==> src/rtl/rom_rr_arbiter_pkg.sv <==
// Shared defaults and id type for the round-robin ROM arbiter.
// Optional statistics counters are enabled with the ROM_ARB_STATS_EN macro.
package rom_arb_pkg;
    localparam int NUM_REQ_DEF    = 4;
    localparam int ADDR_WIDTH_DEF = 5;
    localparam int DATA_WIDTH_DEF = 32;
    localparam int CNT_WIDTH_DEF  = 16;
    localparam int IDX_WIDTH      = $clog2(NUM_REQ_DEF);

    typedef logic [IDX_WIDTH-1:0] req_id_t;
endpackage

==> src/rtl/rom_rr_arbiter_if.sv <==
// Requester/ROM bus seen by the arbiter: requests, grants, ROM address/data, responses.
interface rom_arb_if
    import rom_arb_pkg::*;
#(
    parameter int NUM_REQ    = NUM_REQ_DEF,
    parameter int ADDR_WIDTH = ADDR_WIDTH_DEF,
    parameter int DATA_WIDTH = DATA_WIDTH_DEF
);
    logic [NUM_REQ-1:0]            req_valid;
    logic [NUM_REQ*ADDR_WIDTH-1:0] req_addr;
    logic [NUM_REQ-1:0]            req_ready;
    logic [ADDR_WIDTH-1:0]         rom_addr;
    logic [DATA_WIDTH-1:0]         rom_data;
    logic [NUM_REQ-1:0]            rsp_valid;
    logic [DATA_WIDTH-1:0]         rsp_data;

    modport slave (
        input  req_valid, req_addr, rom_data,
        output req_ready, rom_addr, rsp_valid, rsp_data
    );

    modport master (
        output req_valid, req_addr, rom_data,
        input  req_ready, rom_addr, rsp_valid, rsp_data
    );
endinterface

==> src/rtl/rom_rr_arbiter_pick.sv <==
// Combinational round-robin picker: first set request at or after ptr, wrapping.
module rom_rr_pick #(
    parameter int NUM_REQ = 4,
    parameter int IDX_W   = 2
) (
    input  logic [NUM_REQ-1:0] req,
    input  logic [IDX_W-1:0]   ptr,
    output logic [NUM_REQ-1:0] grant,
    output logic [IDX_W-1:0]   id,
    output logic               any
);
    always_comb begin
        logic [IDX_W-1:0] sel;
        // NOTE: every output gets a default before the search so no latch is inferred.
        grant = '0;
        id    = '0;
        any   = 1'b0;
        sel   = '0;
        for (int k = 0; k < NUM_REQ; k++) begin
            sel = IDX_W'((int'(ptr) + k) % NUM_REQ);
            if (!any && req[sel]) begin
                any        = 1'b1;
                grant[sel] = 1'b1;
                id         = sel;
            end
        end
    end
endmodule

==> src/rtl/rom_rr_arbiter.sv <==
// Round-robin arbiter sharing one registered-output ROM between NUM_REQ requesters.
// Define ROM_ARB_STATS_EN to add saturating per-requester grant counters.
module rom_rr_arbiter
    import rom_arb_pkg::*;
#(
    parameter int NUM_REQ    = NUM_REQ_DEF,
    parameter int ADDR_WIDTH = ADDR_WIDTH_DEF,
    parameter int DATA_WIDTH = DATA_WIDTH_DEF
`ifdef ROM_ARB_STATS_EN
    , parameter int CNT_WIDTH = CNT_WIDTH_DEF
`endif
) (
    input  logic clock,
    input  logic reset,
`ifdef ROM_ARB_STATS_EN
    input  logic                           stats_clear,
    output logic [NUM_REQ*CNT_WIDTH-1:0]   grant_count,
`endif
    rom_arb_if.slave bus
);
    localparam int IDX_W = (NUM_REQ > 1) ? $clog2(NUM_REQ) : 1;

    logic [IDX_W-1:0]      rr_ptr;
    logic [IDX_W-1:0]      win_id;
    logic [IDX_W-1:0]      rsp_id;
    logic                  rsp_pend;
    logic                  any_req;
    logic [NUM_REQ-1:0]    grant;
    logic [ADDR_WIDTH-1:0] win_addr;
    logic [ADDR_WIDTH-1:0] last_addr;

    rom_rr_pick #(
        .NUM_REQ (NUM_REQ),
        .IDX_W   (IDX_W)
    ) u_pick (
        .req   (bus.req_valid),
        .ptr   (rr_ptr),
        .grant (grant),
        .id    (win_id),
        .any   (any_req)
    );

    assign win_addr      = bus.req_addr[win_id*ADDR_WIDTH +: ADDR_WIDTH];
    assign bus.req_ready = grant;
    // Idle cycles keep presenting the last granted address so the ROM input stays quiet.
    assign bus.rom_addr  = any_req ? win_addr : last_addr;
    assign bus.rsp_valid = rsp_pend ? (NUM_REQ'(1) << rsp_id) : '0;
    assign bus.rsp_data  = bus.rom_data;

    always_ff @(posedge clock or negedge reset) begin
        if (!reset) begin
            rr_ptr    <= '0;
            rsp_id    <= '0;
            rsp_pend  <= 1'b0;
            last_addr <= '0;
        end else begin
            // NOTE: sequential state uses non-blocking assignments so all registers update together.
            rsp_pend <= any_req;
            if (any_req) begin
                rsp_id    <= win_id;
                last_addr <= win_addr;
                rr_ptr    <= (win_id == IDX_W'(NUM_REQ - 1)) ? '0 : win_id + 1'b1;
            end
        end
    end

`ifdef ROM_ARB_STATS_EN
    logic [CNT_WIDTH-1:0] cnt [NUM_REQ];

    // NOTE: the counter array is a small register file, so it takes the async reset like any flop.
    always_ff @(posedge clock or negedge reset) begin
        if (!reset) begin
            for (int i = 0; i < NUM_REQ; i++) cnt[i] <= '0;
        end else if (stats_clear) begin
            for (int i = 0; i < NUM_REQ; i++) cnt[i] <= '0;
        end else begin
            for (int i = 0; i < NUM_REQ; i++)
                if (grant[i] && (cnt[i] != '1)) cnt[i] <= cnt[i] + 1'b1;
        end
    end

    for (genvar g = 0; g < NUM_REQ; g++) begin : g_cnt
        assign grant_count[g*CNT_WIDTH +: CNT_WIDTH] = cnt[g];
    end
`endif
endmodule

==> src/flat_wrapper.sv <==
// flat-port wrapper written by rule: the top's interface ports become plain ports
module rom_rr_arbiter_flat import rom_arb_pkg::*;
#(
    parameter int NUM_REQ    = NUM_REQ_DEF,
    parameter int ADDR_WIDTH = ADDR_WIDTH_DEF,
    parameter int DATA_WIDTH = DATA_WIDTH_DEF

)
  (clock, reset, bus_req_valid, bus_req_addr, bus_rom_data, bus_req_ready, bus_rom_addr, bus_rsp_valid, bus_rsp_data);
  rom_arb_if #(.NUM_REQ(NUM_REQ), .ADDR_WIDTH(ADDR_WIDTH), .DATA_WIDTH(DATA_WIDTH)) bus_i ();
  input  logic clock;
  input  logic reset;
  input wire logic [$bits(bus_i.req_valid)-1:0] bus_req_valid;
  input wire logic [$bits(bus_i.req_addr)-1:0] bus_req_addr;
  input wire logic [$bits(bus_i.rom_data)-1:0] bus_rom_data;
  output wire logic [$bits(bus_i.req_ready)-1:0] bus_req_ready;
  output wire logic [$bits(bus_i.rom_addr)-1:0] bus_rom_addr;
  output wire logic [$bits(bus_i.rsp_valid)-1:0] bus_rsp_valid;
  output wire logic [$bits(bus_i.rsp_data)-1:0] bus_rsp_data;
  assign bus_i.req_valid = bus_req_valid;
  assign bus_i.req_addr = bus_req_addr;
  assign bus_i.rom_data = bus_rom_data;
  assign bus_req_ready = bus_i.req_ready;
  assign bus_rom_addr = bus_i.rom_addr;
  assign bus_rsp_valid = bus_i.rsp_valid;
  assign bus_rsp_data = bus_i.rsp_data;
  rom_rr_arbiter #(.NUM_REQ(NUM_REQ), .ADDR_WIDTH(ADDR_WIDTH), .DATA_WIDTH(DATA_WIDTH)) u_core (.clock(clock), .reset(reset), .bus(bus_i));
endmodule
==> config.mk <==
export PLATFORM = asap7
export DESIGN_NAME = rom_rr_arbiter_flat
export DESIGN_NICKNAME = d
export VERILOG_FILES = /design/src/rtl/rom_rr_arbiter_pkg.sv /design/src/rtl/rom_rr_arbiter_if.sv /design/src/rtl/rom_rr_arbiter_pick.sv /design/src/rtl/rom_rr_arbiter.sv /design/src/flat_wrapper.sv
export SDC_FILE = /design/constraint.sdc
export NUM_CORES = 1
export LEC_CHECK = 0
export ABC_AREA = 1
export ABC_CLOCK_PERIOD_IN_PS = 460
export BUFFER_PORTS_ARGS = -buffer_cell BUFx2_ASAP7_75t_R
export CAP_MARGIN = 20
export CORE_MARGIN = 1
export CORE_UTILIZATION = 44
export CORNER = TC
export CTS_CLUSTER_DIAMETER = 40
export CTS_CLUSTER_SIZE = 25
export DETAILED_ROUTE_END_ITERATION = 6
export MAX_ROUTING_LAYER = M5
export PLACE_DENSITY = 0.82
export SLEW_MARGIN = 20
export SYNTH_ARGS = -nofsm -noshare
export SYNTH_HDL_FRONTEND = slang
export SYNTH_SLANG_ARGS = --single-unit
==> constraint.sdc <==
# times in ps, capacitances in fF
create_clock -name clock -period 460 [get_ports clock]
set_input_delay 46 -clock clock [delete_from_list [all_inputs] [get_ports clock]]
set_output_delay 46 -clock clock [all_outputs]
set_load 1 [all_outputs]
==> flow_metrics.tcl, run 1 <==
set metrics [dict create \
    dpl.hpwl_um 306 \
    drc 0 \
    detail_route.iter0.violations 16 \
    detail_route.first_pass.iterations 2 \
    finalWorstPathRequiredPeriod_ps 445 \
    routedWlPerCell_um 1.41 \
    worstSkewPairLatency_ps 40 \
    pre_cts_ws_ps 22.1 \
    cpLargestDelayFamily "buffers and inverters" \
    final_min_period_over_clock_period_pct 96.7 \
    clock_skew_ps 2.40 \
    timing.critical_path.slowest_cell_delay_ps 66 \
    synth-warning-count 1 \
    crit_cells 13 \
    worst_path_setup_slack_after_routing_ps 15.0 \
    path_clk_slew_ps 20 \
    syn-cell-area_um2 19.3 \
    core_box_area_um2 42.7 \
    syn_area_per_cell_um2 0.106 \
    setup.worst_path.end "bus_rom_addr[0]" \
    vias_per_cell 5.60 \
    floorplan.initialDensity_pct 45.3 \
    worstPathRequired_ps 414 \
    floorplan.die.height_um 8.63 \
    commonest_cells_after_routing_fill_and_taps_aside "41 x BUFx2, 30 x NAND2x1, 28 x NOR2x1, 21 x AOI21x1, 16 x INVx1" \
    final_common_cell "BUFx2" \
    max-slew-margin-rel_pct 67.6 \
    grtUsageTotal_pct 7.86 \
    endpoint_kind "primary output" \
    post_synth_inst_count 182 \
    critical_path.max_fanout 8 \
    numCtsBuffers 3 \
    finish.instance_area_um2 22.8 \
    ctsLongestPathBuffers 2 \
    timing.setup.tns_ps 0 \
    regToRegEndpoint "u_core.last_addr[0]" \
    crit_top_cell "AOI21x1" \
    design.final.nets 270 \
    finalWirelength_um 365 \
    clk_root_buffer_cell "BUFx2" \
    ys_types 22 \
    worst-r2r-setup-slack_ps 106 \
    grt.overflow.total 0 \
    port_buffers 38 \
    die_width_um 8.63 \
    placement.cell_area_um2 21.3 \
    tritoncts_clock_tree "done" \
    ant_nets 0 \
    insertedDiodeCount 0 \
    clock_tree.htree_level_count 1 \
    critPathArrivalTime_ps 399 \
    final_count_of_negative_setup_slack_endpoints 0 \
    vias 1450 \
    synth.top_cell.area_share_pct 19.6 \
    worst_r2r_path_depth 13 \
    final_hold_viol_count 0 \
    area_delta_synth_final_pct 17.8 \
    cts_hold_repair.buffers 0 \
    cp.buffers_inverters 5 \
    rows 24 \
    cp-start-kind "register" \
    boundaryPins 103 \
    crit_path_top_delay_cell "DFFASRHQNx1" \
    rsz_0062_raised_after_global_routing "no" \
    worst_r2r_startpoint "u_core.rr_ptr[0]" \
    ys_ff_latch 10 \
    maximum_number_of_pins_on_one_net_before_global_route_repair 11 \
    timing_worst_setup_path_type "reg -> out" \
    outcome "completed" \
    globalplace.congestion 0.537 \
    timing.final.max_slew_violations 0 \
    synth-seq-area-share_pct 19.6 \
    via_count_of_the_first_global_routing_pass 1407 \
    fraction_of_final_layout_cells_with_drive_strength_greater_than_1_pct 32.2 \
    type_of_the_tightest_min_delay_check "in -> async" \
    wire_length_of_the_first_global_routing_pass_um 599 \
    worst_setup_path_startpoint "u_core.rr_ptr[0]" \
    synth_top_cells_by_area "DFFASRHQNx1 20%, NAND2x1 14%, AOI21x1 13%" \
    worst_pin_slew_ps 104 \
    floorplan.die_area_um2 74.4 \
    cap_viol_max_count 0 \
    post-synth-top-area-cell "DFFASRHQNx1" \
    worstPathCellList "BUFx6f -> BUFx6f -> AND2x2 -> OAI21x1 -> NAND2x2 -> INVx1 -> AOI21x1 -> AOI21x1 -> BUFx6f -> NOR2x2 -> AOI21x1 -> AOI21x1 -> BUFx2" \
    cts.sinks 10 \
    fillCellCount 240 \
    postLayoutCoreUtil_pct 53.3 \
    maximum_clock_rate_mhz 2250 \
]
==> registers in the layout (all words and copies together) (netlist names) <==
signal / cells
u_core.rr_ptr: 2
u_core.last_addr: 5
u_core.rsp_id: 2
u_core.rsp_pend: 1
==> area by class of cell <==
type                    count  area (um2)  share of cell area [%]
flip-flops and latches     10        3.79                    16.7
multi-input cells         117        11.7                    51.4
tie cells                  10       0.437                    1.92
clock buffers               4       0.394                    1.73
inverters                  19       0.889                    3.91
repair buffers             51        4.14                    18.2
well taps                  48        1.40                    6.15
==> synth_stat cells <==
cell          n
AND3x1       10
INVx3         1
INVx2         2
NAND2x1      30
XNOR2x2       1
DFFASRHQNx1  10
BUFx2        32
AOI21x1      21
XOR2x2        1
INVx1        16
NAND3x1       1
NAND2x2       1
OA21x2        2
TIEHIx1       1
AND2x2        1
BUFx12f       1
BUFx6f        2
NOR2x1       28
OAI21x1      11
OR3x1         1
NOR2x2        4
AO21x1        5
==> worst min path at each step <==
| stage | endpoint | slack (ps) | cells past startpoint |
|---|---|---|---|
| final | u_core.last_addr[4] | 1 | 1 |
| after floorplan | u_core.last_addr[0] | 25 | 0 |
| after detailed placement | u_core.last_addr[4] | 49 | 1 |
| after CTS | u_core.last_addr[4] | 1 | 1 |
| after global placement | u_core.last_addr[1] | 49 | 1 |
| after global routing | u_core.last_addr[4] | 1 | 1 |
==> kinds of logic (layout without fill, tap and decap cells) <==
group | count (synthesis) | in the layout | synth area share, %
simple gates | 76 | 76 | 36.3
buf+inv | 54 | 74 | 19.5
flops | 10 | 10 | 19.6
compound gates | 39 | 39 | 22.6
xor+xnor | 2 | 2 | 1.66
other cells | 1 | 10 | 0.226
==> metal layers <==
layer	track usage (%)	vias to the layer above	wire, um	share of wire [%]
M5	2.96	0	26	7.1
M2	12.9	706	133	36
M3	11.1	80	164	45
M6	-	0	0	0
M4	2.72	75	40	11
M7	-	-	0	0
M1	-	589	-	-
==> repair_timing <==
item	in CTS	in global routing
setup buffers	2	8
cloned	0	0
setup endpoints to repair	5	5
endpoints found under the hold margin	0	0
gates resized for setup	0	2
pin swaps	0	4
==> stage by stage <==
step,std cells,hold slack (ps)
detailed placement,245,49.1
floorplan,191,24.8
finish,259,1.23
CTS,251,1.46
global placement,245,48.9
global route,259,1.06
==> worst register-to-register path: stages, from the launching register on <==
cell and delay (ps):
DFFASRHQNx1 66, BUFx6f 28, BUFx6f 24, AND2x2 26, OAI21x1 26, NAND2x2 21, INVx1 21, AOI21x1 15
AOI21x1 21, BUFx6f 28, NAND2x1 14, AOI21x1 14, NOR2x1 15, AOI21x1 16
Power of run 1 is left out: the tool's default activity adds up to more than one toggle a clock period on the data nets, which glitch-free logic cannot reach.
==> run 2: changes to the inputs <==
--- a/config.mk
+++ b/config.mk
@@ -17,6 +17,7 @@
 export DETAILED_ROUTE_END_ITERATION = 6
 export MAX_ROUTING_LAYER = M5
 export PLACE_DENSITY = 0.82
+export REMOVE_ABC_BUFFERS = 1
 export SLEW_MARGIN = 20
 export SYNTH_ARGS = -nofsm -noshare
 export SYNTH_HDL_FRONTEND = slang
==> run 2 against run 1 <==
- hold slack better by 14 ps
- critical path type unchanged
- largest cell class unchanged
- die area stayed put
- first-iteration DRC count is 69% higher
- worst setup slack better by 7.8 ps
- critical path depth is 2 lower
==> flow_metrics.tcl, run 2 (synthesis results as in run 1) <==
set metrics [dict create \
    outcome "completed" \
    type_of_the_tightest_min_delay_check "in -> async" \
    finalHoldWorstSlack_ps 15.4 \
    boundaryPins 103 \
    clock_tree.htree_level_count 1 \
    port_buffers 38 \
    cp.buffers_inverters 3 \
    die_width_um 8.63 \
    numCtsBuffers 3 \
    timing.setup.tns_ps 0 \
    detail_route.iter0.violations 27 \
    setup.worst_path.end "bus_rom_addr[0]" \
    crit_top_cell "AOI21x1" \
    drc 0 \
    ctsLongestPathBuffers 2 \
    maximum_clock_rate_mhz 2290 \
    clk_root_buffer_cell "BUFx2" \
    insertedDiodeCount 0 \
    dpl.hpwl_um 378 \
    cap_viol_max_count 0 \
    floorplan.die_area_um2 74.4 \
    detail_route.first_pass.iterations 2 \
    commonest_cells_after_routing_fill_and_taps_aside "42 x BUFx2, 29 x NAND2x1, 28 x NOR2x1, 21 x AOI21x1, 16 x INVx1" \
    largest_register_ffs 5 \
    multi_input_gate_area_um2 11.8 \
    worst_r2r_path_depth 14 \
    max_flop_register "u_core.last_addr" \
    timing_worst_setup_path_type "reg -> out" \
    vias 1496 \
    design.final.nets 272 \
    worstPathRequired_ps 414 \
    grtUsageTotal_pct 9.35 \
    crit_cells 11 \
    finalWirelength_um 460 \
    final_common_cell "BUFx2" \
    rsz_0062_raised_after_global_routing "no" \
    critPathArrivalTime_ps 391 \
    max-slew-margin-rel_pct 67.2 \
    ant_nets 0 \
    worstPathCellList "INVx1 -> OAI21x1 -> NAND2x2 -> NOR2x1 -> AOI21x1 -> INVx1 -> NOR2x1 -> NOR2x2 -> AOI21x1 -> AOI21x1 -> BUFx2" \
    worst_pin_slew_ps 105 \
    timing.final.max_slew_violations 0 \
    floorplan.die.height_um 8.63 \
    final_hold_viol_count 0 \
    cpLargestDelayFamily "simple AND/OR/NAND/NOR gates" \
    clock_skew_ps 2.64 \
    vias_per_cell 5.73 \
    regToRegEndpoint "u_core.last_addr[1]" \
    postLayoutCoreUtil_pct 54.0 \
    worst_setup_path_startpoint "u_core.rr_ptr[1]" \
    worst_r2r_startpoint "u_core.rr_ptr[0]" \
    area.sequential_um2 3.79 \
    fraction_of_final_layout_cells_with_drive_strength_greater_than_1_pct 33.3 \
    registers_with_the_most_flip_flops "u_core.last_addr (5), u_core.rr_ptr (2), u_core.rsp_id (2)" \
    via_count_of_the_first_global_routing_pass 1481 \
    crit_path_top_delay_cell "DFFASRHQNx1" \
    finalWorstPathRequiredPeriod_ps 437 \
    globalplace.congestion 0.537 \
    cts.sinks 10 \
    endpoint_kind "primary output" \
    fillCellCount 215 \
    wire_length_of_the_first_global_routing_pass_um 682 \
    timing.critical_path.slowest_cell_delay_ps 82 \
    routedWlPerCell_um 1.76 \
    worst-r2r-setup-slack_ps 113 \
    rows 24 \
    tritoncts_clock_tree "done" \
    critical_path.max_fanout 6 \
    path_clk_slew_ps 20 \
    maximum_number_of_pins_on_one_net_before_global_route_repair 16 \
    floorplan.initialDensity_pct 45.3 \
    cp-start-kind "register" \
    final_min_period_over_clock_period_pct 95.0 \
    grt.overflow.total 0 \
    core_box_area_um2 42.7 \
    worstSkewPairLatency_ps 40 \
    final_count_of_negative_setup_slack_endpoints 0 \
    area_delta_synth_final_pct 19.2 \
]
## run 2: layout make-up
cell class | count | area share, %
inverter | 19 | 3.99
tie | 10 | 1.90
multi-input combinational | 117 | 51.1
timing repair buffer | 53 | 18.8
sequential | 10 | 16.5
clock buffer | 4 | 1.71
tap | 48 | 6.08
## run 2: timing repair
item	in CTS	in global routing
endpoints found under the hold margin	0	6
hold buffers	0	1
endpoints found under the setup margin	5	5
gates resized for setup	0	4
pin swaps	1	3
setup buffers	1	11
## run 2: metrics by stage
stage,worst slack [ps],instances,instance area (um2)
after floorplan,-0.0192,156,16.8
after global placement,50.7,244,21.2
after detailed placement,43.8,244,21.2
after CTS,6.78,249,21.8
after global routing,2.80,261,23.0
final,22.9,261,23.0
## run 2: per-layer routing
layer	vias up	GRT usage, %	wire (um)	share of wire (%)
M7	-	-	0	0
M6	0	-	0	0
M5	0	2.91	35	7.6
M4	92	8.11	99	22
M3	113	10.7	166	36
M2	698	14.5	158	34
M1	593	-	-	-
## run 2: worst min-delay path by stage
| stage | startpoint | endpoint | slack [ps] | cells past startpoint |
|---|---|---|---|---|
| 2_1_floorplan | reset | u_core.last_addr[0] | 25 | 0 |
| 3_3_place_gp | reset | u_core.rsp_pend | 49 | 1 |
| 3_5_place_dp | reset | u_core.rsp_id[1] | 49 | 1 |
| 4_1_cts | reset | u_core.rsp_id[1] | 0.7 | 1 |
| 5_1_grt | reset | u_core.rsp_pend | 15 | 2 |
| 6_report | reset | u_core.rsp_id[1] | 15 | 2 |
Power of run 2 is left out for the same reason.
==> run 3: changes to the inputs <==
--- a/config.mk
+++ b/config.mk
@@ -6,7 +6,7 @@
 export NUM_CORES = 1
 export LEC_CHECK = 0
 export ABC_AREA = 1
-export ABC_CLOCK_PERIOD_IN_PS = 460
+export ABC_CLOCK_PERIOD_IN_PS = 420
 export BUFFER_PORTS_ARGS = -buffer_cell BUFx2_ASAP7_75t_R
 export CAP_MARGIN = 20
 export CORE_MARGIN = 1
==> constraint.sdc (replaced) <==
# times in ps, capacitances in fF
create_clock -name clock -period 420 [get_ports clock]
set_input_delay 42 -clock clock [delete_from_list [all_inputs] [get_ports clock]]
set_output_delay 42 -clock clock [all_outputs]
set_load 1 [all_outputs]
==> run 3 against run 2 <==
- the flow now finishes with violations (setup timing)
- sequential cell count stayed put
- global-route usage rose by 1.2 points
- routed wire length increased by 10%
- register-to-register slack worse by 57 ps
- non-clock buffer count grew 12
- critical path depth grew 4
- core utilization rose by 2.7 points
- hold slack worse by 3.3 ps
- sequential share of layout area fell by 0.79 points
- clock skew fell by 0.26 ps
- first-iteration DRC count down 44%
- critical path type unchanged
- critical endpoint unchanged
==> flow_metrics.tcl, run 3 (synthesis results as in run 1) <==
set metrics [dict create \
    outcome "complete, but fails checks" \
    failing_checks "setup timing" \
    critPathArrivalTime_ps 393 \
    worstSkewPairLatency_ps 40 \
    worstPathRequired_ps 378 \
    final_common_cell "BUFx2" \
    via_count_of_the_first_global_routing_pass 1559 \
    detail_route.iter0.violations 15 \
    final_count_of_negative_setup_slack_endpoints 5 \
    cap_viol_max_count 0 \
    max_flop_register "u_core.last_addr" \
    numCtsBuffers 3 \
    ctsLongestPathBuffers 2 \
    port_buffers 38 \
    die_width_um 8.63 \
    worst_pin_slew_ps 102 \
    boundaryPins 103 \
    worst_r2r_path_depth 15 \
    clock_tree.htree_level_count 1 \
    maximum_number_of_pins_on_one_net_before_global_route_repair 11 \
    finish.instance_area_um2 24.2 \
    ant_nets 0 \
    wire_length_of_the_first_global_routing_pass_um 762 \
    design.final.nets 284 \
    drc 0 \
    area.sequential_um2 3.79 \
    clock_skew_ps 2.39 \
    rows 24 \
    critical_path.max_fanout 7 \
    core_box_area_um2 42.7 \
    timing.final.max_slew_violations 0 \
    routedWlPerCell_um 1.86 \
    rsz_0062_raised_after_global_routing "yes" \
    cts.sinks 10 \
    max-slew-margin-rel_pct 68.1 \
    worst_path_setup_slack_after_routing_ps -14.6 \
    floorplan.die_area_um2 74.4 \
    largest_register_ffs 5 \
    cp-start-kind "register" \
    clk_root_buffer_cell "BUFx2" \
    commonest_cells_after_routing_fill_and_taps_aside "37 x BUFx2, 30 x NAND2x1, 27 x BUFx3, 26 x NOR2x1, 21 x AOI21x1" \
    floorplan.initialDensity_pct 45.3 \
    maximum_clock_rate_mhz 2300 \
    tritoncts_clock_tree "done" \
    endpoint_kind "primary output" \
    detail_route.first_pass.iterations 3 \
    insertedDiodeCount 0 \
    multi_input_gate_area_um2 11.8 \
    area_delta_synth_final_pct 25.3 \
    type_of_the_tightest_min_delay_check "in -> async" \
    finalWorstPathRequiredPeriod_ps 435 \
    final_min_period_over_clock_period_pct 103 \
    floorplan.die.height_um 8.63 \
    vias 1662 \
    finalWirelength_um 507 \
    vias_per_cell 6.09 \
    registers_with_the_most_flip_flops "u_core.last_addr (5), u_core.rr_ptr (2), u_core.rsp_id (2)" \
    path_clk_slew_ps 21 \
    dpl.hpwl_um 390 \
    placement.cell_area_um2 21.4 \
    timing_worst_setup_path_type "reg -> out" \
    grtUsageTotal_pct 10.6 \
    globalplace.congestion 0.536 \
    final_hold_viol_count 0 \
    grt.overflow.total 0 \
    fillCellCount 232 \
    fraction_of_final_layout_cells_with_drive_strength_greater_than_1_pct 38.2 \
]
[run 3: worst max-delay path, stage by stage (launching register included)]
cell and delay [ps]:
DFFASRHQNx1 71, BUFx6f 29, BUFx6f 20, NOR2x2 13
NOR2x1 18, NAND2x1 24, NAND2x1 21, INVx2 13
NOR2x1 17, OAI21x1 19, BUFx6f 24, NAND2x1 12
AOI21x1 15, NOR2x1 17, AOI21x1 16, BUFx3 20
[run 3: worst paths after layout]
kind	endpoint	start	slack (ps)
worst max-delay path	bus_rom_addr[0]	u_core.rr_ptr[0]	-15
worst min-delay path	u_core.last_addr[2]	reset	12
worst max register to register	u_core.last_addr[4]	u_core.rr_ptr[0]	56
worst min register to register	u_core.rsp_id[0]	u_core.rsp_id[0]	65
max in group asynchronous	u_core.last_addr[3]	reset	391
min in group clock	u_core.last_addr[1]	bus_req_addr[11]	25
[run 3: repair_timing]
action	CTS	global route
endpoints found under the hold margin	10	0
pin swaps	17	10
gates cloned	1	0
setup buffers	18	3
hold buffers	1	0
setup endpoints to repair	7	7
resized for setup	11	2
[run 3: area by class of cell]
class                      count  area share, %
inverter                      19           3.86
sequential                    10           15.7
tie                           10           1.81
tap                           48           5.78
multi-input combinational    117           48.9
timing repair buffer          65           22.4
clock buffer                   4           1.63
[run 3: stage by stage]
step	setup TNS, ps	std cells	setup WS [ps]	hold slack (ps)	utilization, %
6_report	-59.7	273	-14.6	12.1	56.7
5_1_grt	-141	273	-29.5	11.9	56.7
4_1_cts	-44.3	270	-11.1	13.2	56.0
3_5_place_dp	0	246	9.59	46.0	50.1
3_3_place_gp	0	246	15.0	45.2	50.1
2_1_floorplan	-258	156	-36.0	20.8	-
[run 3: per-layer routing]
metal / vias to the layer above / wire (um) / GRT usage, %
M7: - / 0 / -
M3: 123 / 192 / 12.9
M5: 0 / 41 / 3.42
M2: 824 / 166 / 16.2
M1: 617 / - / -
M6: 0 / 0 / -
M4: 98 / 106 / 8.27
Power of run 3 is left out for the same reason.
